==> src/rtl/snn_spike_decoder.sv <==
// Spike-count classifier: accumulates output-layer spikes over a timestep window, then scans for the argmax neuron.
// Define SNN_SPIKE_DECODER_READOUT_EN to add the readout_sel/readout_count debug ports.
module snn_spike_decoder #(
  parameter int  NEURONS     = 8,
  parameter int  COUNT_BITS  = 8,
  parameter int  WINDOW_BITS = 8,
  localparam int IDX_W       = (NEURONS > 1) ? $clog2(NEURONS) : 1
) (
  input  logic                   clk,
  input  logic                   reset,
  input  logic                   start,
  input  logic [WINDOW_BITS-1:0] window_len,
  input  logic                   step,
  input  logic [NEURONS-1:0]     spikes,
  output logic                   busy,
  output logic                   result_valid,
  input  logic                   result_ready,
  output logic [IDX_W-1:0]       class_idx,
  output logic [COUNT_BITS-1:0]  class_count,
  output logic                   no_spike
`ifdef SNN_SPIKE_DECODER_READOUT_EN
  ,
  input  logic [IDX_W-1:0]       readout_sel,
  output logic [COUNT_BITS-1:0]  readout_count
`endif
);

  typedef enum logic [1:0] {IDLE, ACCUM, ARGMAX, DONE} state_t;

  localparam logic [WINDOW_BITS:0]  STEP_ONE  = {{WINDOW_BITS{1'b0}}, 1'b1};
  localparam logic [IDX_W-1:0]      IDX_ONE   = {{(IDX_W-1){1'b0}}, 1'b1};
  localparam logic [IDX_W-1:0]      IDX_LAST  = IDX_W'(NEURONS - 1);
  localparam logic [COUNT_BITS-1:0] COUNT_ONE = {{(COUNT_BITS-1){1'b0}}, 1'b1};

  state_t                             state_reg, state_next;
  logic [WINDOW_BITS:0]               target_reg;
  logic [WINDOW_BITS:0]               step_cnt_reg;
  logic [IDX_W-1:0]                   scan_reg;
  logic [NEURONS-1:0][COUNT_BITS-1:0] count_reg;
  logic [NEURONS-1:0][COUNT_BITS-1:0] count_next;
  logic [IDX_W-1:0]                   best_idx_reg;
  logic [COUNT_BITS-1:0]              best_count_reg;
  logic                               no_spike_reg;

  logic                  accept_start;
  logic                  take_step;
  logic                  last_step;
  logic                  last_scan;
  logic                  scan_better;
  logic [COUNT_BITS-1:0] scan_count;

  assign accept_start = (state_reg == IDLE) && start;
  assign take_step    = (state_reg == ACCUM) && step;
  assign last_step    = take_step && ((step_cnt_reg + STEP_ONE) == target_reg);
  assign last_scan    = (state_reg == ARGMAX) && (scan_reg == IDX_LAST);
  assign scan_count   = count_reg[scan_reg];
  // Strict compare keeps the earliest index on ties.
  assign scan_better  = scan_count > best_count_reg;

  genvar gi;
  generate
    for (gi = 0; gi < NEURONS; gi++) begin : g_count
      assign count_next[gi] = (spikes[gi] && (count_reg[gi] != '1))
                              ? count_reg[gi] + COUNT_ONE
                              : count_reg[gi];
    end
  endgenerate

  always_ff @(posedge clk) begin
    if (reset) begin
      state_reg <= IDLE;
    end else begin
      state_reg <= state_next;
    end
  end

  always_comb begin
    state_next = state_reg;
    unique case (state_reg)
      IDLE:    if (start)        state_next = ACCUM;
      ACCUM:   if (last_step)    state_next = ARGMAX;
      ARGMAX:  if (last_scan)    state_next = DONE;
      DONE:    if (result_ready) state_next = IDLE;
      default:                   state_next = IDLE;
    endcase
  end

  always_ff @(posedge clk) begin
    if (reset) begin
      count_reg      <= '0;
      step_cnt_reg   <= '0;
      target_reg     <= '0;
      scan_reg       <= '0;
      best_idx_reg   <= '0;
      best_count_reg <= '0;
      no_spike_reg   <= 1'b0;
    end else begin
      if (accept_start) begin
        count_reg      <= '0;
        step_cnt_reg   <= '0;
        // A zero length encodes the full 2^WINDOW_BITS window via the extra MSB.
        target_reg     <= {(window_len == '0), window_len};
        scan_reg       <= '0;
        best_idx_reg   <= '0;
        best_count_reg <= '0;
        no_spike_reg   <= 1'b0;
      end
      if (take_step) begin
        count_reg    <= count_next;
        step_cnt_reg <= step_cnt_reg + STEP_ONE;
      end
      if (state_reg == ARGMAX) begin
        scan_reg <= last_scan ? '0 : scan_reg + IDX_ONE;
        if (scan_better) begin
          best_idx_reg   <= scan_reg;
          best_count_reg <= scan_count;
        end
        if (last_scan) begin
          no_spike_reg <= !scan_better && (best_count_reg == '0);
        end
      end
    end
  end

  assign busy         = (state_reg != IDLE);
  assign result_valid = (state_reg == DONE);
  assign class_idx    = best_idx_reg;
  assign class_count  = best_count_reg;
  assign no_spike     = no_spike_reg;

`ifdef SNN_SPIKE_DECODER_READOUT_EN
  always_comb begin
    readout_count = '0;
    if (int'(readout_sel) < NEURONS) begin
      readout_count = count_reg[readout_sel];
    end
  end
`endif

endmodule

==> config.mk <==
export PLATFORM = ihp-sg13g2
export DESIGN_NAME = snn_spike_decoder
export DESIGN_NICKNAME = d
export VERILOG_FILES = /design/src/rtl/snn_spike_decoder.sv
export SDC_FILE = /design/constraint.sdc
export NUM_CORES = 1
export LEC_CHECK = 0
export ABC_AREA = 1
export BUFFER_PORTS_ARGS = -buffer_cell sg13g2_buf_2
export CAP_MARGIN = 15
export CORE_ASPECT_RATIO = 1.1
export CORE_MARGIN = 35
export CORE_UTILIZATION = 45
export CTS_BUF_LIST = sg13g2_buf_4 sg13g2_buf_8
export DETAILED_ROUTE_END_ITERATION = 10
export GPL_TIMING_DRIVEN = 0
export PLACE_DENSITY = 0.73
export SLEW_MARGIN = 25
export SYNTH_ARGS = -nofsm -noshare
export SYNTH_HDL_FRONTEND = slang
export SYNTH_SLANG_ARGS = --single-unit
==> constraint.sdc <==
create_clock -name clk -period 1.8 [get_ports clk]
set_input_delay 0.09 -clock clk [delete_from_list [all_inputs] [get_ports clk]]
set_output_delay 0.09 -clock clk [all_outputs]
set_load 0.1 [all_outputs]
==> impl_metrics.json, run 1 <==
{
  "fin_crit_ns": 1.82,
  "rsz0062_at_grt": "yes",
  "worstSkewPairLatency_ns": 0.24,
  "worstSetupPathType": "reg -> reg",
  "taps": 0,
  "synth_area_leaders": "dfrbpq_1, nand2_1, a21oi_1",
  "diodes": 0,
  "synth_largest_area_cell": "dfrbpq_1",
  "peakVddDrop_v": 0.00888,
  "period_share_pct": 101,
  "largest_reg_flops": 64,
  "r2r_start": "scan_reg[2]",
  "cellPowerDensity_mw_per_mm2": 358,
  "maxClockFrequency_mhz": 549,
  "cts_tree": "done",
  "status": "complete, but fails checks",
  "crit_path_end_kind": "register",
  "start_util_pct": 46.0,
  "post-route-worst-setup-slack_ns": -0.0212,
  "drive_above_1_share_pct": 15.7,
  "syn_inst": 769,
  "cts.path.max_buffers": 2,
  "vias": 5576,
  "finalPower_mw": 4.66,
  "drv_fanout": 1,
  "antenna_left": 0,
  "drc": 0,
  "grt_max_degree": 17,
  "dieArea_sq_mm": 0.0504,
  "r2r_end": "class_idx[1]",
  "design_area_sq_mm": 0.0130,
  "skew_ns": 0.00653,
  "dp_hpwl_mm": 17.5,
  "netlist_area_sq_mm": 0.0107,
  "crit_chain": "inv_8, buf_16, buf_16, a21oi_1, o21ai_1, o21ai_1, nand2_1, nand2_2, nand2_1, nand2_1, nor2_1, nand2b_1, nor2_2, nor2_2, nand3_1, buf_8, buf_16, nand2_2, nor2b_2",
  "final-hold-violation-count": 0,
  "portBuffers": 33,
  "grt.overflow.total": 0,
  "dpl.cell_count": 931,
  "dpl-instance-area_sq_mm": 0.0120,
  "layout.nets": 1005,
  "avgRoutedWirePerCell_um": 22.4,
  "cp-startpoint": "scan_reg[2]",
  "leakage_nw": 704,
  "firstDrtPassIters": 4,
  "area_delta_synth_final_pct": 21.2,
  "r2r_setup_slack_ns": -0.02,
  "cts_buffers": 17,
  "clock-root-buffer": "buf_8",
  "numClockSinks": 99,
  "vias_per_cell": 5.60,
  "synth_cell_type_count": 35,
  "required_ns": 1.92,
  "io_pins": 35,
  "crit_slowest_cell": "dfrbpq_2",
  "cp_data_arrival_time_ns": 1.94,
  "row_count": 42,
  "cts.clk_slew.worst_paths_ns": 0.03,
  "ys_seq_area_share_pct": 45.2,
  "finalSetupViolCount": 9,
  "grt_pass1_vias": 5393,
  "grt_pass1_wl_mm": 34.6,
  "cp_max_fo": 8,
  "die-width_um": 217,
  "crit_path_end": "class_idx[1]",
  "r2r_cells": 19,
  "worst_pin_slew_ns": 0.374,
  "cp-start-kind": "register",
  "place.gp.congestion": 0.493,
  "slew_headroom_pct": 85.1,
  "violations": "fanout limit, setup timing",
  "drt_wl_total_mm": 22.3,
  "track_usage_pct": 5.89,
  "hold_class": "in -> reg",
  "drtIter0Drc": 326,
  "antenna_found_initial": 0,
  "max_stage_delay_ns": 0.25,
  "core_sq_mm": 0.0233,
  "report.final.slew_viol_count": 0,
  "synth_top_area_share_pct": 45.2,
  "synth_seq_cells": 99,
  "fin_cells": 995,
  "htree_levels": 4,
  "fp.dieH_um": 232,
  "syn_area_per_cell_sq_um": 13.9,
  "maxCapViolations": 0,
  "ys_warn_count": 1
}
==> stage by stage <==
stage / setup TNS (ns) / hold slack, ns / utilization, % / setup WS (ns)
4_1_cts: 0 / 0.0103 / 54.4 / 0.00727
5_1_grt: -1.18 / 0.00538 / 55.7 / -0.129
6_report: -0.101 / 0.0268 / 55.7 / -0.0212
2_1_floorplan: 0 / 0.189 / - / 0.233
3_5_place_dp: -3.15 / 0.270 / 51.3 / -0.329
3_3_place_gp: 0 / 0.269 / 50.3 / 0.0840
==> kinds of logic (layout without fill, tap and decap cells) <==
logic type / count (synthesis) / in the layout / synth area share, %
AOI/OAI and AO/OA: 137 / 137 / 12.6
xor gates and xnor gates: 14 / 14 / 1.89
buffers and inverters: 135 / 263 / 9.61
DFF: 99 / 99 / 45.2
muxes: 2 / 2 / 0.338
other: 1 / 99 / 0.0677
and+or+nand+nor: 381 / 381 / 30.3
==> where the power goes <==
part,total [mW],internal (mW),switching (mW)
Clock,1.29,0.711,0.579
Combinational,0.323,0.0973,0.225
Sequential,3.05,3.02,0.0203
Total,4.66,3.83,0.825
==> cells in the mapped netlist, drive strengths merged <==
cell    number
nand2b      10
and2         6
and3         1
nor4         3
nand3       35
a221oi      12
tiehi        1
a21o         2
a22oi        8
xor2         3
buf         29
mux2         2
o21ai       49
xnor2       11
nor3        33
nor2b       22
nand2      169
a21oi       66
inv        106
nor2        82
dfrbpq      99
nand4       19
or3          1
==> cell usage in the layout (no fill, tap or decap), drive strengths merged <==
cell type  Yosys  layout
a21oi         66      66
nor3          33      33
inv          106     119
nand4         19      19
xor2           3       3
tiehi          1      99
and2           6       6
xnor2         11      11
nand2        169     169
or3            1       1
o21ai         49      49
nor4           3       3
dfrbpq        99      99
nand3         35      35
nand2b        10      10
buf           29     144
mux2           2       2
a221oi        12      12
a22oi          8       8
nor2b         22      22
and3           1       1
nor2          82      82
a21o           2       2
==> cell type report <==
type | count | area [sq um]
fillers | 1333 | 10300
inverters | 106 | 617
clock inverters | 13 | 70.8
repair buffers | 98 | 1010
flip-flops and latches | 99 | 4850
multi-input cells | 534 | 4870
tie cells | 99 | 719
clock buffers | 17 | 401
plain buffers | 29 | 459
==> metal layers <==
metal | routed length, um | vias to the layer above | global-route usage (%)
Metal5 | 0 | - | 0
Metal4 | 1110 | 0 | 0.170
Metal3 | 9430 | 156 | 9.06
Metal2 | 11800 | 2485 | 15.0
Metal1 | - | 2935 | -
==> critical path, delay by kind of cell (launching register included) <==
family,cells,cell delay [ns]
AOI/OAI and AO/OA,3,0.23
and+or+nand+nor,11,0.81
DFF,1,0.25
buffers and inverters,5,0.42
==> repair_timing <==
item                                    4_1_cts  5_1_grt
cloned                                        0        0
gates resized for setup                      28       21
setup buffers                                23       14
hold buffers                                  0        0
pin swaps                                     5       11
endpoints found under the setup margin       29       29
==> worst min path at each step <==
stage,to,cells after the start,startpoint,slack [ns]
floorplan,target_reg[1],2,window_len[1],0.19
global placement,target_reg[7],3,window_len[7],0.27
detailed placement,target_reg[7],3,window_len[7],0.27
CTS,target_reg[3],3,window_len[3],0.01
global route,target_reg[7],3,window_len[7],0.005
finish,target_reg[3],3,window_len[3],0.03
Power figures use the tool's default switching activity.
==> run 2: changes to the inputs <==
ABC_AREA = not set   (was 1)
==> run 2 against run 1 <==
The run still ends with fanout limit, setup timing unresolved. Total power shrank 1.7%. Sequential share of layout area is 0.20 points higher. Core utilization fell by 0.49 points. Register-to-register slack worse by 0.09 ns. Flip-flop and latch count unchanged. Clock-buffer cell count did not move. First-iteration DRC count shrank 5.8%. Worst setup slack worse by 0.086 ns. Via count decreased by 10%. Clock power about the same. Hold slack improved by 0.0026 ns.
==> impl_metrics.json, run 2 <==
{
  "final_common_cell": "tiehi",
  "crit_path_end_kind": "register",
  "wl_metal4_um": 745,
  "slew_headroom_pct": 86.8,
  "post-route-worst-setup-slack_ns": -0.108,
  "rsz0062_at_grt": "yes",
  "synth_commonest_cells": "dfrbpq_1, nor2_1, nand2_1",
  "synth_cell_type_count": 36,
  "cts.path.max_buffers": 2,
  "syn_inst": 653,
  "metal2_length_mm": 12.5,
  "grt_pass1_wl_mm": 33.9,
  "fillCellCount": 1298,
  "period_share_pct": 106,
  "report.final.slew_viol_count": 0,
  "cellPowerDensity_mw_per_mm2": 354,
  "syn_area_per_cell_sq_um": 16.5,
  "fin_util_pct": 55.3,
  "firstDrtPassIters": 5,
  "dpl.cell_count": 812,
  "vias_per_cell": 5.80,
  "layout.nets": 876,
  "cp_common_cell": "buf_16",
  "design_area_sq_mm": 0.0129,
  "dpl-instance-area_sq_mm": 0.0120,
  "synth_top_area_share_pct": 44.9,
  "grt_pass1_vias": 4876,
  "combPwrFrac_pct": 5.9,
  "drive_above_1_share_pct": 12.7,
  "cp_max_fo": 8,
  "fin_crit_ns": 1.91,
  "clock-root-buffer": "buf_8",
  "cts_buffers": 17,
  "status": "complete, but fails checks",
  "max_stage_delay_ns": 0.22,
  "peakVddDrop_v": 0.0122,
  "maxClockFrequency_mhz": 524,
  "p_clk_share_pct": 28.1,
  "core_sq_mm": 0.0234,
  "drc": 0,
  "cp_data_arrival_time_ns": 2.02,
  "grt.overflow.total": 0,
  "track_usage_pct": 5.88,
  "antenna_found_initial": 0,
  "drtIter0Drc": 307,
  "antenna_left": 0,
  "synth_area_leaders": "dfrbpq_1, nor2_1, mux2_1",
  "finalSetupViolCount": 10,
  "cts.clk_slew.worst_paths_ns": 0.03,
  "drv_fanout": 1,
  "pre_cts_ws_ns": -0.893,
  "maxCapViolations": 0,
  "seq_power_share_pct": 66.0,
  "synth_seq_cells": 99,
  "violations": "fanout limit, setup timing",
  "hold_slack_ns": 0.0294,
  "layout_common_cells": "tiehi, dfrbpq_1, nor2_1, buf_2, nand2_1",
  "ys_seq_area_share_pct": 44.9,
  "hold_class": "in -> reg",
  "ys_warn_count": 1,
  "worstSetupPathType": "reg -> reg",
  "row_count": 42,
  "switchingPower_mw": 0.769,
  "die-width_um": 218,
  "drt_wl_total_mm": 22.4,
  "internal_power_mw": 3.81,
  "path_buf_inv": 7,
  "cts_tree": "done",
  "crit_slowest_cell": "mux4_1",
  "vias": 5021,
  "place.gp.congestion": 0.507,
  "cp-start-kind": "register",
  "numClockSinks": 99,
  "final-hold-violation-count": 0,
  "fp.dieH_um": 232,
  "required_ns": 1.91,
  "ys.flop_type": "dfrbpq_1",
  "grt_max_degree": 17,
  "dp_hpwl_mm": 17.2,
  "worstSkewPairLatency_ns": 0.24,
  "leakage_nw": 716,
  "skew_ns": 0.00368,
  "swShare_pct": 16.8,
  "fin_cells": 866,
  "htree_levels": 4,
  "crit_family": "buffers and inverters",
  "area_delta_synth_final_pct": 19.8,
  "start_util_pct": 46.1,
  "largest_reg_flops": 64,
  "avgRoutedWirePerCell_um": 25.9,
  "dr_wl_metal3_mm": 9.13,
  "portBuffers": 34,
  "taps": 0,
  "netlist_area_sq_mm": 0.0108,
  "diodes": 0,
  "worst_pin_slew_ns": 0.331,
  "io_pins": 35,
  "dieArea_sq_mm": 0.0506,
  "crit_chain": "buf_16, buf_16, buf_16, buf_1, mux4_1, mux2_2, buf_1, a22oi_1, nand2_1, o21ai_1, a221oi_1, buf_8, buf_16, mux2_1",
  "synth_largest_area_cell": "dfrbpq_1"
}
==> run 2: cell count changes after synthesis, moves of 11 or more <==
cell     change
o21ai_1     -26
nand2_2     -29
inv_1       -69
a21oi_1     -18
nand2_1     -85
xor2_1      +32
nor2_1      +25
mux2_1      +35
nor2b_2     -11
xnor2_1     +12
==> run 2: routing by layer <==
layer   track usage, %  vias up  share of wire (%)
Metal4          0.0338        0                3.3
Metal3            8.82      123                 41
Metal2            15.3     2268                 56
Metal5               0        -                  0
Metal1               -     2630                  -
==> run 2: logic make-up after synthesis <==
group	count (synthesis)	share of synthesized area, %
and+or+nand+nor	290	23.5
DFF	99	44.9
AOI/OAI and AO/OA	89	8.10
buffers and inverters	69	6.05
xor gates and xnor gates	58	7.80
muxes	47	9.58
other	1	0.0673
==> run 2: power by group through the flow <==
stage	Sequential, mW	Clock [mW]	Combinational (mW)
after floorplan	3.05	0	0.165
final	3.02	1.29	0.271
after global placement	3.05	0	0.236
after global routing	3.02	1.40	0.300
after detailed placement	3.05	0	0.255
after CTS	3.02	1.31	0.263
==> run 2: cell type report <==
class                           count  area [sq um]  area share [%]
Buffer                             40           517            4.00
Multi-Input combinational cell    484          5320            41.1
Inverter                           28           156            1.21
Tie cell                           99           719            5.56
Clock buffer                       17           401            3.10
Clock inverter                     13          70.8           0.547
Sequential cell                    99          4850            37.5
Timing Repair Buffer               86           893            6.91
==> run 2: repair_timing <==
item,4_1_cts,5_1_grt
setup buffers,20,9
setup endpoints to repair,71,54
pin swaps,6,14
resized for setup,35,20
hold buffers,0,0
==> run 2: stage by stage <==
| step | power (mW) | TNS, ns |
|---|---|---|
| after floorplan | 3.21 | 0 |
| after global placement | 3.29 | -0.867 |
| final | 4.58 | -0.900 |
| after detailed placement | 3.31 | -21.71 |
| after CTS | 4.60 | -0.751 |
| after global routing | 4.72 | -1.68 |
==> run 2: worst paths after layout <==
path,from,to,slack [ns],cells past startpoint
setup / recovery,scan_reg[0],class_count[5],-0.11,14
hold / removal,window_len[1],target_reg[1],0.03,3
setup reg to reg,scan_reg[0],class_count[5],-0.11,14
hold reg to reg,no_spike,no_spike,0.30,2
==> run 2: tightest hold or removal path: stages <==
cell and delay (ns):
buf_2 0.06, nand2_1 0.03, a21oi_1 0.05
==> run 3: changes to the inputs <==
CAP_MARGIN = not set   (was 15)
PLACE_DENSITY = 0.76   (was 0.73)
clock period = 1.6 ns   (was 1.8 ns; I/O delays follow)
==> run 3 against run 2 <==
The run still ends with fanout limit, setup timing unresolved. Sequential share of layout area decreased by 0.54 points. Clock power increased by 12%. Via count increased by 4.0%.
==> impl_metrics.json, run 3 (synthesis results as in run 2) <==
{
  "taps": 0,
  "finalSetupViolCount": 12,
  "cp_max_fo": 8,
  "final_common_cell": "tiehi",
  "antenna_found_initial": 0,
  "hold_path.startpoint": "window_len[6]",
  "required_ns": 1.72,
  "cp-start-kind": "register",
  "drive_above_1_share_pct": 14.0,
  "fp.dieH_um": 232,
  "vias_per_cell": 5.89,
  "numClockSinks": 99,
  "clock-root-buffer": "buf_8",
  "cellPowerDensity_mw_per_mm2": 393,
  "peakVddDrop_v": 0.00651,
  "place.gp.congestion": 0.501,
  "cts_tree": "done",
  "cts.path.max_buffers": 2,
  "violations": "fanout limit, setup timing",
  "skew_ns": 0.00581,
  "final-hold-violation-count": 0,
  "leakage_nw": 705,
  "die-width_um": 218,
  "vias": 5221,
  "io_pins": 35,
  "worstSetupPathType": "reg -> reg",
  "portBuffers": 34,
  "dieArea_sq_mm": 0.0506,
  "largest_reg_flops": 64,
  "dpl-instance-area_sq_mm": 0.0120,
  "fillCellCount": 1284,
  "grt_max_degree": 17,
  "drtIter0Drc": 267,
  "fin_util_pct": 56.1,
  "dp_hpwl_mm": 17.4,
  "rsz0062_at_grt": "yes",
  "antenna_left": 0,
  "start_util_pct": 46.1,
  "slew_headroom_pct": 88.2,
  "layout.nets": 896,
  "r2r_start": "scan_reg[0]",
  "cp-startpoint": "scan_reg[0]",
  "regArea_sq_mm": 0.00486,
  "multi_input_area_sq_mm": 0.00535,
  "hold_slack_ns": 0.0177,
  "drv_fanout": 1,
  "cp_data_arrival_time_ns": 2.05,
  "track_usage_pct": 5.92,
  "cts.clk_slew.worst_paths_ns": 0.03,
  "crit_path_end_kind": "register",
  "worstSkewPairLatency_ns": 0.24,
  "layout_common_cells": "tiehi, dfrbpq_1, nor2_1, buf_1, buf_2",
  "cts_buffers": 17,
  "firstDrtPassIters": 4,
  "grt.overflow.total": 0,
  "htree_levels": 4,
  "status": "complete, but fails checks",
  "hold_class": "in -> reg",
  "maxCapViolations": 0,
  "fin_crit_ns": 1.93,
  "grt_pass1_vias": 4944,
  "drt_wl_total_mm": 22.7,
  "period_share_pct": 121,
  "design_area_sq_mm": 0.0131,
  "avgRoutedWirePerCell_um": 25.7,
  "core_sq_mm": 0.0234,
  "diodes": 0,
  "area_delta_synth_final_pct": 21.7,
  "report.final.slew_viol_count": 0,
  "drc": 0,
  "post-route-worst-setup-slack_ns": -0.333,
  "grt_pass1_wl_mm": 34.2,
  "row_count": 42,
  "maxClockFrequency_mhz": 517,
  "worst_pin_slew_ns": 0.297
}
[run 3: per-stage QoR]
step | setup slack (ns) | std cells | setup TNS, ns | total power [mW]
global placement | -0.264 | 785 | -7.36 | 3.70
finish | -0.333 | 886 | -3.68 | 5.16
floorplan | 0.0192 | 751 | 0 | 3.61
global route | -0.441 | 886 | -4.97 | 5.32
CTS | -0.235 | 870 | -2.53 | 5.17
detailed placement | -1.02 | 812 | -35.86 | 3.72
[run 3: per-layer routing]
layer | up-vias | global-route usage [%] | wire (um)
Metal1 | 2671 | - | -
Metal2 | 2359 | 15.2 | 12400
Metal3 | 191 | 8.64 | 8940
Metal4 | 0 | 0.541 | 1420
Metal5 | - | 0 | 0
[run 3: repair_timing]
action	in CTS	in global routing
hold buffers	0	1
endpoints found under the setup margin	91	78
setup buffers	33	19
hold endpoints to repair	0	1
pin swaps	11	15
resized for setup	44	26
[run 3: area by class of cell]
cell class | instances | area share, %
buffer | 38 | 3.91
inverter | 28 | 1.17
clock buffer | 17 | 3.05
timing repair buffer | 108 | 8.10
multi-input combinational | 484 | 40.8
sequential | 99 | 37.0
clock inverter | 13 | 0.539
tie | 99 | 5.47
[run 3: final timing paths]
| check | end | slack, ns | depth (start not counted) |
|---|---|---|---|
| worst max-delay path | class_count[4] | -0.33 | 13 |
| worst min-delay path | target_reg[6] | 0.02 | 3 |
| worst max register to register | class_count[4] | -0.33 | 13 |
| worst min register to register | count_reg[23] | 0.30 | 2 |
[run 3: worst max-delay path, stage by stage, from the launching register on]
cell      delay (ns)
dfrbpq_2        0.20
buf_16          0.08
buf_16          0.07
buf_16          0.08
buf_2           0.08
mux4_1          0.22
mux2_2          0.15
nor2_1          0.06
nor4_2          0.14
o21ai_1         0.10
a221oi_1        0.25
buf_8           0.14
buf_16          0.08
mux2_1          0.15
[run 3: power breakdown]
part           internal, mW  switching (mW)
sequential             3.38          0.0193
clock                 0.799           0.639
combinational         0.120           0.200
total                  4.30           0.858
